<file path="src/rtl/i2c_slave_responder.sv">
// I2C target: START/Sr/STOP decode, 7-bit address match with ACK, write bytes out on an
// rx pulse, read bytes in from a tx handshake with optional SCL stretching.
module i2c_slave_responder #(
  parameter logic [6:0] SLV_ADDR    = 7'h22,
  parameter bit         STRETCH_EN  = 1'b1,
  parameter int         SYNC_STAGES = 2
) (
  input  logic       clk_i,
  input  logic       rst_i,
  input  logic       scl_i,
  input  logic       sda_i,
  output logic       scl_o,
  output logic       sda_o,
  output logic [7:0] rx_data_o,
  output logic       rx_valid_o,
  input  logic       rx_ready_i,
  input  logic [7:0] tx_data_i,
  input  logic       tx_valid_i,
  output logic       tx_ready_o,
  output logic       start_o,
  output logic       stop_o,
  output logic       busy_o,
  output logic [3:0] state_o
);

  // Handshakes: rx_valid_o is a one-cycle pulse qualifying rx_data_o; rx_ready_i is sampled
  // at the 8th SCL rise and decides ACK (1) or NACK/drop (0). tx_valid_i=1 offers tx_data_i;
  // the byte is taken when in RD_LOAD, and tx_ready_o pulses in the following cycle, so a
  // source keeps tx_data_i stable until it observes tx_ready_o.

  typedef enum logic [3:0] {
    S_IDLE, S_ADDR, S_ADDR_ACK, S_WR_DATA, S_WR_ACK,
    S_RD_LOAD, S_RD_DATA, S_RD_ACKCHK, S_IGNORE
  } state_t;

  logic [SYNC_STAGES-1:0] scl_sync, sda_sync;
  logic scl_d, sda_d, scl_s, sda_s;
  logic scl_rise, scl_fall, start_c, stop_c;

  // Synchronizers reset to the idle-bus level so reset release creates no false condition.
  always_ff @(posedge clk_i) begin
    if (rst_i) begin
      scl_sync <= '1;
      sda_sync <= '1;
      scl_d    <= 1'b1;
      sda_d    <= 1'b1;
    end else begin
      scl_sync <= {scl_sync[SYNC_STAGES-2:0], scl_i};
      sda_sync <= {sda_sync[SYNC_STAGES-2:0], sda_i};
      scl_d    <= scl_s;
      sda_d    <= sda_s;
    end
  end

  assign scl_s    = scl_sync[SYNC_STAGES-1];
  assign sda_s    = sda_sync[SYNC_STAGES-1];
  assign scl_rise = scl_s & ~scl_d;
  assign scl_fall = ~scl_s & scl_d;
  assign start_c  = scl_s & scl_d & sda_d & ~sda_s;
  assign stop_c   = scl_s & scl_d & ~sda_d & sda_s;

  state_t     state_q, state_n;
  logic [3:0] bit_cnt_q, bit_cnt_n, cnt_inc;
  logic [7:0] shreg_q, shreg_n, rx_data_n;
  logic       rw_q, rw_n, rx_acc_q, rx_acc_n, mack_q, mack_n;
  logic       sda_n, scl_n, rx_valid_n, tx_ready_n, start_n, stop_n, busy_n;

  assign cnt_inc = (bit_cnt_q == 4'd9) ? bit_cnt_q : bit_cnt_q + 4'd1;
  assign state_o = state_q;

  always_ff @(posedge clk_i) begin
    if (rst_i) begin
      state_q    <= S_IDLE;
      bit_cnt_q  <= '0;
      shreg_q    <= '0;
      rw_q       <= 1'b0;
      rx_acc_q   <= 1'b0;
      mack_q     <= 1'b0;
      sda_o      <= 1'b0;
      scl_o      <= 1'b0;
      rx_data_o  <= '0;
      rx_valid_o <= 1'b0;
      tx_ready_o <= 1'b0;
      start_o    <= 1'b0;
      stop_o     <= 1'b0;
      busy_o     <= 1'b0;
    end else begin
      state_q    <= state_n;
      bit_cnt_q  <= bit_cnt_n;
      shreg_q    <= shreg_n;
      rw_q       <= rw_n;
      rx_acc_q   <= rx_acc_n;
      mack_q     <= mack_n;
      sda_o      <= sda_n;
      scl_o      <= scl_n;
      rx_data_o  <= rx_data_n;
      rx_valid_o <= rx_valid_n;
      tx_ready_o <= tx_ready_n;
      start_o    <= start_n;
      stop_o     <= stop_n;
      busy_o     <= busy_n;
    end
  end

  always_comb begin
    state_n    = state_q;
    bit_cnt_n  = bit_cnt_q;
    shreg_n    = shreg_q;
    rw_n       = rw_q;
    rx_acc_n   = rx_acc_q;
    mack_n     = mack_q;
    sda_n      = sda_o;
    scl_n      = scl_o;
    rx_data_n  = rx_data_o;
    rx_valid_n = 1'b0;
    tx_ready_n = 1'b0;
    start_n    = 1'b0;
    stop_n     = 1'b0;
    busy_n     = busy_o;

    case (state_q)
      S_IDLE: ;
      S_ADDR: begin
        if (scl_rise) begin
          shreg_n   = {shreg_q[6:0], sda_s};
          bit_cnt_n = cnt_inc;
        end else if (scl_fall && bit_cnt_q == 4'd8) begin
          bit_cnt_n = '0;
          if (shreg_q[7:1] == SLV_ADDR) begin
            state_n = S_ADDR_ACK;
            sda_n   = 1'b1;
            rw_n    = shreg_q[0];
          end else begin
            state_n = S_IGNORE;
          end
        end
      end
      S_ADDR_ACK: begin
        if (scl_fall) begin
          sda_n     = 1'b0;
          bit_cnt_n = '0;
          state_n   = rw_q ? S_RD_LOAD : S_WR_DATA;
        end
      end
      S_WR_DATA: begin
        if (scl_rise) begin
          shreg_n   = {shreg_q[6:0], sda_s};
          bit_cnt_n = cnt_inc;
          if (bit_cnt_q == 4'd7) begin
            rx_acc_n = rx_ready_i;
            if (rx_ready_i) begin
              rx_data_n  = {shreg_q[6:0], sda_s};
              rx_valid_n = 1'b1;
            end
          end
        end else if (scl_fall && bit_cnt_q == 4'd8) begin
          state_n   = S_WR_ACK;
          sda_n     = rx_acc_q;
          bit_cnt_n = '0;
        end
      end
      S_WR_ACK: begin
        if (scl_fall) begin
          sda_n   = 1'b0;
          state_n = S_WR_DATA;
        end
      end
      S_RD_LOAD: begin
        if (tx_valid_i) begin
          shreg_n    = tx_data_i;
          tx_ready_n = 1'b1;
          sda_n      = ~tx_data_i[7];
          scl_n      = 1'b0;
          bit_cnt_n  = '0;
          state_n    = S_RD_DATA;
        end else if (STRETCH_EN) begin
          scl_n = 1'b1;
        end else begin
          shreg_n   = 8'hFF;
          sda_n     = 1'b0;
          bit_cnt_n = '0;
          state_n   = S_RD_DATA;
        end
      end
      S_RD_DATA: begin
        if (scl_rise) begin
          bit_cnt_n = cnt_inc;
        end else if (scl_fall) begin
          if (bit_cnt_q == 4'd8) begin
            sda_n     = 1'b0;
            bit_cnt_n = '0;
            state_n   = S_RD_ACKCHK;
          end else begin
            shreg_n = {shreg_q[6:0], 1'b0};
            sda_n   = ~shreg_q[6];
          end
        end
      end
      S_RD_ACKCHK: begin
        if (scl_rise) mack_n = sda_s;
        else if (scl_fall) state_n = mack_q ? S_IGNORE : S_RD_LOAD;
      end
      S_IGNORE: begin
        sda_n = 1'b0;
        scl_n = 1'b0;
      end
      default: state_n = S_IDLE;
    endcase

    // Bus conditions win over any bit event; a pending rx pulse is left to fire.
    if (start_c) begin
      state_n    = S_ADDR;
      bit_cnt_n  = '0;
      sda_n      = 1'b0;
      scl_n      = 1'b0;
      tx_ready_n = 1'b0;
      start_n    = 1'b1;
      busy_n     = 1'b1;
    end else if (stop_c) begin
      state_n    = S_IDLE;
      bit_cnt_n  = '0;
      sda_n      = 1'b0;
      scl_n      = 1'b0;
      tx_ready_n = 1'b0;
      stop_n     = 1'b1;
      busy_n     = 1'b0;
    end
  end

endmodule

</file>
<file path="config.mk">
export PLATFORM = ihp-sg13g2
export DESIGN_NAME = i2c_slave_responder
export DESIGN_NICKNAME = d
export VERILOG_FILES = /design/src/rtl/i2c_slave_responder.sv
export SDC_FILE = /design/constraint.sdc
export NUM_CORES = 1
export LEC_CHECK = 0
export BUFFER_PORTS_ARGS = -buffer_cell sg13g2_buf_2
export CORE_ASPECT_RATIO = 0.9
export CORE_MARGIN = 20
export CORE_UTILIZATION = 28
export CTS_BUF_LIST = sg13g2_buf_4
export DETAILED_ROUTE_END_ITERATION = 10
export PLACE_DENSITY = 0.47
export SETUP_SLACK_MARGIN = 0.15
export SYNTH_ARGS = -nofsm -noshare
export SYNTH_HDL_FRONTEND = slang
export SYNTH_SLANG_ARGS = --single-unit
</file>
<file path="constraint.sdc">
create_clock -name clk_i -period 3.16 [get_ports clk_i]
set_input_delay 0.158 -clock clk_i [delete_from_list [all_inputs] [get_ports clk_i]]
set_output_delay 0.158 -clock clk_i [all_outputs]
set_load 0.01 [all_outputs]
</file>
==> results of run 1 <==
## state kept, by name (all words and copies together), names as in the netlist
name / count
rx_data_o: 8
shreg_q: 8
bit_cnt_q: 4
state_o: 4
scl_sync: 2
sda_sync: 2
busy_o: 1
mack_q: 1
rw_q: 1
rx_acc_q: 1
rx_valid_o: 1
scl_d: 1
scl_o: 1
sda_d: 1
sda_o: 1
start_o: 1
stop_o: 1
tx_ready_o: 1
## power by group
part           internal, mW  switching [mW]  total (mW)
Sequential            0.680         0.00214       0.682
Combinational        0.0105          0.0200      0.0306
Clock                 0.105           0.123       0.228
## per-stage QoR
stage | hold WS [ns] | utilization (%)
finish | 0.0874 | 33.3
global route | 0.0633 | 33.3
CTS | 0.0753 | 33.3
detailed placement | 0.271 | 32.4
global placement | 0.272 | 32.4
floorplan | 0.253 | -
## layout by cell type, fill, tap and decap left out, types with 12 or more instances in the layout
cell type / netlist / final
nand2b_1: 13 / 13
tiehi: 1 / 40
mux2_1: 12 / 12
nand2_1: 31 / 31
a21oi_1: 25 / 25
buf_1: 12 / 16
buf_2: 1 / 32
o21ai_1: 21 / 21
nor2_1: 16 / 16
dfrbpq_1: 40 / 40
## cell families (layout without fill, tap and decap cells)
kind of cell	after synthesis	after routing	share of synthesized area, %
simple gates	119	119	25.5
compound gates	69	69	17.0
flops	40	40	46.3
buf+inv	28	68	5.53
mux	12	12	5.14
other cells	1	40	0.171
xor+xnor	1	1	0.343
## area by class of cell
class,count,area [µm²]
Clock buffer,9,131
Fill cell,1004,9760
Inverter,11,61.7
Multi-Input combinational cell,201,2030
Sequential cell,40,1960
Tie cell,40,290
Timing Repair Buffer,48,406
## per-layer routing
metal | vias up | wire length, µm | global-route usage [%]
Metal1 | 1101 | - | -
Metal5 | - | 0 | 0
Metal2 | 973 | 4430 | 11.3
Metal3 | 27 | 4240 | 8.05
Metal4 | 0 | 105 | 0
## critical path: stages, from the launching register on
cell and delay [ns]:
dfrbpq_1 0.25, nor2b_2 0.16, nand3_1 0.27, a221oi_1 0.54, nand3_1 0.16, a221oi_1 0.16
## worst paths after layout
path	cells after the start	end	startpoint
max	5	state_o[2]$_SDFFE_PP0P_	scl_d$_SDFF_PP1_
min	2	sda_sync[0]$_SDFF_PP1_	sda_i
max reg2reg	5	state_o[2]$_SDFFE_PP0P_	scl_d$_SDFF_PP1_
min reg2reg	1	sda_sync[1]$_SDFF_PP1_	sda_sync[0]$_SDFF_PP1_
==> metrics.cfg, run 1 <==
[finish]
area_growth_pct = 15.3
num-nets-final = 365
stdcell_area_um2 = 4880
drive_gt1_share_pct = 13.2
fin_cells = 349
antenna_cells = 0

[worst_setup_path]
critPathRequiredTime_ns = 3.25
r2r_setup_slack_ns = 1.48
cp-start-kind = flip-flop
path_class = flip-flop to flip-flop
cp.arrival_ns = 1.78
cp_max_fo = 7
critPathCaptureType = flip-flop

[flow_run]
drv_cap = 0

[detailed_routing]
drt-vias-per-instance = 6.02
routed_wl_mm = 8.77
drtAntennaViolNets = 0
dr.pass1.iters = 4
drt_iter0_drc = 88
vias = 2101
drc = 0
wl_per_cell_um = 25.1

[placed_design]
portBuffers = 32
placed_cells = 340
place_area_um2 = 4750
dp_slack_ns = 1.55
gp_congestion = 0.473
dp_hpwl_mm = 6.70

[synthesis]
yosysTopAreaCell = dfrbpq_1
synth.area.top_cells = dfrbpq_1 46%, a21oi_1 5.4%, nand2_1 5.3%, mux2_1 5.1%, o21ai_1 4.5%
ys_ff_latch = 40
ys.flop_type = dfrbpq_1
syn_area_um2 = 4230
ys.warnings.count = 1
syn_area_per_cell_um2 = 15.7
synth.top_cell.area_share_pct = 46.3
netlist-cell-type-count = 32
synth.most_common_cell = dfrbpq_1
seq_area_frac_synth_pct = 46.3
synth_common_cells = 40 x dfrbpq_1, 31 x nand2_1, 25 x a21oi_1
netlist_instances = 270

[sta]
final-setup-viol-count = 0
fin_crit_sh_pct = 53.2
max_slew_margin_pct = 78.8
drv_fanout = 0
setup_slack_ns = 1.48
skew_ns = 0.00688
period_minus_slack_ns = 1.68
rsz0062_at_grt = false
finalMaxSlewViolations = 0
fmax_ghz = 0.594
tightest_slew_ns = 0.530
tns_ns = 0
finalHoldViolCount = 0

[hold_path]
min_path_type = input port to flip-flop

[clocking]
ctsHoldBuffers = 0
clk_pin_slew_ns = 0.04
htreeDepth = 3
cts_buffers = 9
cts_sinks = 40
cts_tree = done
cts-root-buf = buf_4
cts_resized = 0
postCtsSetupBuffers = 0
clockBufferDepth = 2
clk_latency_ns = 0.23

[power]
power_leakage_nw = 617
power_mw = 0.940
vdd.ir_drop.worst_uv = 2100
power.density_nw_per_um2 = 193

[floorplan]
pin_count = 33
die-width_um = 170
die_h_um = 157
start_util_pct = 28.9
dieArea_um2 = 26600
taps = 0
fp-row-count = 30
core_um2 = 14600

[grt]
grt_pass1_wl_mm = 13.8
grt_usage_pct = 4.75
grt_max_degree = 9
antenna_found_initial = 0
first_global_vias = 2171
overflow = 0

[outcome]
status = finished, final reports clean

(Power assumes the default switching activity.)
==> run 2, diff against run 1 <==
PLACE_DENSITY = 0.48   (was 0.47)
clock period = 1.4 ns   (was 3.16 ns; I/O delays follow)
==> run 2 against run 1 <==
  * Die area unchanged
  * Sequential cell count unchanged
  * Hold slack got worse by 0.042 ns
  * Final cell count increased by 10%
  * Worst setup slack got worse by 1.3 ns
  * Clock skew decreased by 0.0017 ns
  * Via count increased by 4.2%
  * Clock power increased by 120%
  * Utilization increased by 2.8 points
  * First-iteration DRC count increased by 24%
  * Largest cell class unchanged
==> metrics.cfg, run 2 (synthesis results as in run 1) <==
[clocking]
cts_buffers = 9
htreeDepth = 3
cts_sinks = 40
clk_pin_slew_ns = 0.04
cts_tree = done
clk_latency_ns = 0.23
cts-root-buf = buf_4
clockBufferDepth = 2

[power]
switching_share_pct = 14.8
power_mw = 2.12
power_leakage_nw = 603
switchingPower_mw = 0.313
pwr-share-seq_pct = 72.9
p_int_mw = 1.80
pwr-share-clk_pct = 23.5
vdd.ir_drop.worst_uv = 5340
pwr-share-comb_pct = 3.7
power.density_nw_per_um2 = 400

[sta]
drv_fanout = 0
fmax_ghz = 0.841
tightest_slew_ns = 0.347
fin_crit_sh_pct = 84.9
tns_ns = 0
setup_slack_ns = 0.211
period_minus_slack_ns = 1.19
hold-worst-slack_ns = 0.0459
finalMaxSlewViolations = 0
max_slew_margin_pct = 86.2
final-setup-viol-count = 0
rsz0062_at_grt = true
finalHoldViolCount = 0
skew_ns = 0.00515

[worst_setup_path]
cp_max_fo = 8
crit_slowest_cell = dfrbpq_2
crit_family = buffers and inverters
critPathRequiredTime_ns = 1.50
cp_num_buf_inv = 3
reg2reg_from = state_o[1]$_SDFFE_PP0P_
r2r.worst_path.cells = 7
critPathCaptureType = flip-flop
reg2reg_to = bit_cnt_q[3]$_SDFFE_PP0P_
crit_chain = buf_2 -> buf_2 -> o21ai_1 -> a221oi_1 -> buf_2 -> nand4_1 -> o21ai_1
path_class = flip-flop to flip-flop
cp-start-kind = flip-flop
max_stage_delay_ns = 0.23
path_common_cell = buf_2
r2r_setup_slack_ns = 0.21
cp.arrival_ns = 1.29

[detailed_routing]
drt-vias-per-instance = 5.69
drc = 0
dr.pass1.iters = 4
vias = 2189
drtAntennaViolNets = 0
wl_per_cell_um = 23.3
dr_wl_metal4_um = 80
metal3_length_mm = 4.21
drt_iter0_drc = 109
routed_wl_mm = 8.96
wl_metal2_mm = 4.67

[floorplan]
fp-row-count = 30
core_um2 = 14600
pin_count = 33
taps = 0
die-width_um = 170
dieArea_um2 = 26600
die_h_um = 157
start_util_pct = 28.9

[grt]
first_global_vias = 2321
antenna_found_initial = 0
grt_max_degree = 9
overflow = 0
grt_usage_pct = 4.81
grt_pass1_wl_mm = 14.3

[placed_design]
portBuffers = 32
gp_congestion = 0.474
placed_cells = 356
dp_slack_ns = 0.112
dp_hpwl_mm = 6.82

[hold_path]
min-delay-start = tx_valid_i
whs_path_depth = 3
hold_path_end = tx_ready_o$_SDFF_PP0_
min_path_type = input port to flip-flop

[finish]
drive_gt1_share_pct = 20.8
layout_commonest_cell = buf_2
antenna_cells = 0
area_growth_pct = 25.0
num-nets-final = 401
fillers = 964
fin_cells = 385
layout_common_cells = 43 x buf_2, 40 x tiehi, 33 x buf_1, 32 x dfrbpq_1, 30 x nand2_1
reg_top3 = rx_data_o: 8 flops, shreg_q: 8 flops

[outcome]
status = finished, final reports clean

[flow_run]
drv_cap = 0

[run 2: cell types whose count changed in the layout (fill, tap and decap cells not counted), moves of 3 or more]
cell      before  now
buf_8          0    3
buf_4          9   12
dfrbpq_2       0    8
dfrbpq_1      40   32
buf_2         32   43
buf_1         16   33
[run 2: area by class of cell]
class	instances	area, µm²	share of cell area, %
clock buffer	9	131	2.47
inverter	11	61.7	1.17
multi-input combinational	201	2060	38.9
sequential	40	1970	37.3
tie	40	290	5.49
timing repair buffer	84	777	14.7
[run 2: per-stage QoR]
stage	util [%]	instance area [µm²]
6_report	36.1	5290
5_1_grt	36.1	5290
4_1_cts	35.0	5120
3_5_place_dp	33.6	4920
3_3_place_gp	33.6	4920
2_1_floorplan	-	4520
[run 2: worst reg2reg max path: stages (launching register included)]
cell and delay, ns:
dfrbpq_2 0.23, buf_2 0.14, buf_2 0.14, o21ai_1 0.10, a221oi_1 0.17, buf_2 0.13, nand4_1 0.11, o21ai_1 0.06
[run 2: worst max-delay path by stage]
| stage | end | start | slack (ns) | cells after the start |
|---|---|---|---|---|
| 2_1_floorplan | state_o[2]$_SDFFE_PP0P_ | scl_d$_SDFF_PP1_ | 0.17 | 6 |
| 6_report | bit_cnt_q[3]$_SDFFE_PP0P_ | state_o[1]$_SDFFE_PP0P_ | 0.21 | 7 |
| 5_1_grt | state_o[2]$_SDFFE_PP0P_ | scl_d$_SDFF_PP1_ | 0.12 | 6 |
| 4_1_cts | bit_cnt_q[3]$_SDFFE_PP0P_ | state_o[0]$_SDFFE_PP0P_ | 0.15 | 7 |
| 3_5_place_dp | rx_data_o[7]$_SDFFE_PP0P_ | bit_cnt_q[0]$_SDFFE_PP0P_ | 0.11 | 5 |
| 3_3_place_gp | state_o[2]$_SDFFE_PP0P_ | state_o[2]$_SDFFE_PP0P_ | 0.11 | 7 |
[run 2: timing repair]
action	4_1_cts	5_1_grt
endpoints found under the setup margin	19	27
setup buffers	1	17
endpoints found under the hold margin	2	0
gates resized for setup	5	20
hold buffers	2	0
pin swaps	1	9
[run 2: power by group through the flow]
stage / Clock [mW] / Combinational (mW) / Sequential, mW
after global routing: 0.572 / 0.0898 / 1.54
after detailed placement: 0 / 0.0717 / 1.56
final: 0.497 / 0.0774 / 1.54
after global placement: 0 / 0.0727 / 1.56
after CTS: 0.526 / 0.0753 / 1.54
after floorplan: 0 / 0.0425 / 1.56
[run 2: layer usage]
metal	track usage (%)	up-vias	part of all wire, %
Metal2	11.4	997	52
Metal4	0	0	0.89
Metal1	-	1177	-
Metal5	0	-	0
Metal3	8.19	15	47
==> run 3, diff against run 2 <==
PLACE_DENSITY = 0.47   (was 0.48)
clock period = 1.1 ns   (was 1.4 ns; I/O delays follow)
==> run 3 against run 2 <==
  * The flow now finishes with violations (negative setup slack)
  * Register-to-register slack worse by 0.25 ns
  * Sequential share of layout area down 4.5 points
  * Combinational power increased by 58%
  * Utilization rose by 5.0 points
  * Largest cell class unchanged
==> metrics.cfg, run 3 (synthesis results as in run 1) <==
[finish]
fillers = 959
layout.area.seq_um2 = 1980
drive_gt1_share_pct = 28.0
layout_commonest_cell = buf_1
reg_top3 = rx_data_o: 8 flops, shreg_q: 8 flops
stdcell_area_um2 = 6020
multiInputGateArea_um2 = 2190
antenna_cells = 0
num-nets-final = 459
layout_common_cells = 75 x buf_1, 52 x buf_2, 40 x tiehi, 31 x dfrbpq_1, 21 x o21ai_1
area_growth_pct = 42.3

[detailed_routing]
drc = 0
routed_wl_mm = 9.93
wl_per_cell_um = 22.1
wl_metal2_mm = 5.19
drtAntennaViolNets = 0
drt-vias-per-instance = 5.34
dr.pass1.iters = 4
drt_iter0_drc = 84
dr_wl_metal4_um = 164
metal3_length_mm = 4.58
vias = 2405

[sta]
fmax_ghz = 0.878
finalMaxSlewViolations = 0
finalHoldViolCount = 0
final-setup-viol-count = 16
setup_slack_ns = -0.0392
tns_ns = -0.248
drv_fanout = 0
period_minus_slack_ns = 1.14
hold-worst-slack_ns = 0.0258
skew_ns = 0.0141
max_slew_margin_pct = 91.8
rsz0062_at_grt = true
tightest_slew_ns = 0.205
fin_crit_sh_pct = 104

[worst_setup_path]
max_stage_delay_ns = 0.24
critPathCaptureType = flip-flop
cp_max_fo = 7
cp-start-kind = flip-flop
reg2reg_from = state_o[2]$_SDFFE_PP0P_
r2r.worst_path.cells = 7
critPathRequiredTime_ns = 1.22
cp.arrival_ns = 1.26
reg2reg_to = state_o[0]$_SDFFE_PP0P_
crit_slowest_cell = dfrbpq_2
r2r_setup_slack_ns = -0.04
path_class = flip-flop to flip-flop
crit_chain = buf_8 -> nand2_2 -> a221oi_1 -> a221oi_1 -> buf_8 -> a21oi_1 -> mux2_1

[placed_design]
place_area_um2 = 5420
dp_hpwl_mm = 7.31
gp_congestion = 0.473
portBuffers = 32

[clocking]
clk_latency_ns = 0.25
htreeDepth = 3
clockBufferDepth = 2
cts-root-buf = buf_4
clk_pin_slew_ns = 0.06
cts_sinks = 40
cts_tree = done
cts_buffers = 9

[hold_path]
min_path_type = input port to flip-flop
hold_path_end = stop_o$_SDFF_PP0_
whs_path_depth = 2
min-delay-start = rst_i

[floorplan]
die_h_um = 157
fp-row-count = 30
dieArea_um2 = 26600
core_um2 = 14600
taps = 0
pin_count = 33
start_util_pct = 28.9
die-width_um = 170

[grt]
first_global_vias = 2542
antenna_found_initial = 0
grt_max_degree = 9
grt_pass1_wl_mm = 15.8
grt_usage_pct = 5.33
overflow = 0

[power]
vdd.ir_drop.worst_uv = 3620
power.density_nw_per_um2 = 465
power_leakage_nw = 561
power_mw = 2.80

[outcome]
status = finished with violations
violations = negative setup slack

[flow_run]
drv_cap = 0

## run 3: final cells by class
cell class	instances	area share, %
Clock buffer	9	2.17
Timing Repair Buffer	142	22.1
Inverter	11	1.11
Clock inverter	7	0.633
Sequential cell	40	32.8
Tie cell	40	4.82
Multi-Input combinational cell	201	36.4
## run 3: repair_timing
action	CTS	global route
setup buffers	17	5
gates resized for setup	45	9
hold endpoints to repair	2	0
hold buffers	2	0
setup endpoints to repair	32	32
pin swaps	46	17
## run 3: worst max-delay path by stage
stage                                    endpoint                      start  cells after the start  slack [ns]
after global placement    state_o[1]$_SDFFE_PP0P_    shreg_q[2]$_SDFFE_PP0P_                      5       -0.04
after floorplan                scl_o$_SDFFE_PP0P_    state_o[0]$_SDFFE_PP0P_                      7       -0.10
after global routing      state_o[2]$_SDFFE_PP0P_  bit_cnt_q[3]$_SDFFE_PP0P_                      6       -0.15
after detailed placement  state_o[0]$_SDFFE_PP0P_    state_o[2]$_SDFFE_PP0P_                      6       -0.07
after CTS                 state_o[0]$_SDFFE_PP0P_    state_o[2]$_SDFFE_PP0P_                      7       -0.03
final                     state_o[0]$_SDFFE_PP0P_    state_o[2]$_SDFFE_PP0P_                      7       -0.04
## run 3: per-layer routing
layer | up-vias | part of all wire [%] | global-route usage (%)
Metal1 | 1310 | - | -
Metal2 | 1051 | 52 | 12.5
Metal3 | 44 | 46 | 9.14
Metal4 | 0 | 1.7 | 0.0880
Metal5 | - | 0 | 0
## run 3: through the flow
stage                     cells  setup slack (ns)  util [%]
after global placement      410           -0.0400      37.0
after detailed placement    410           -0.0744      37.0
final                       450           -0.0392      41.1
after floorplan             309            -0.101         -
after global routing        450            -0.149      41.1
after CTS                   445           -0.0303      40.6
## run 3: critical path: cells and delay by family, from the launching register on
family,cells,cell delay [ns]
AO/OA/AOI/OAI,3,0.33
buffers and inverters,2,0.20
flip-flops,1,0.24
multiplexers,1,0.17
AND/OR/NAND/NOR,1,0.06
## run 3: power breakdown
part	internal, mW	switching (mW)
clock	0.321	0.402
combinational	0.0520	0.0700
sequential	1.95	0.00461
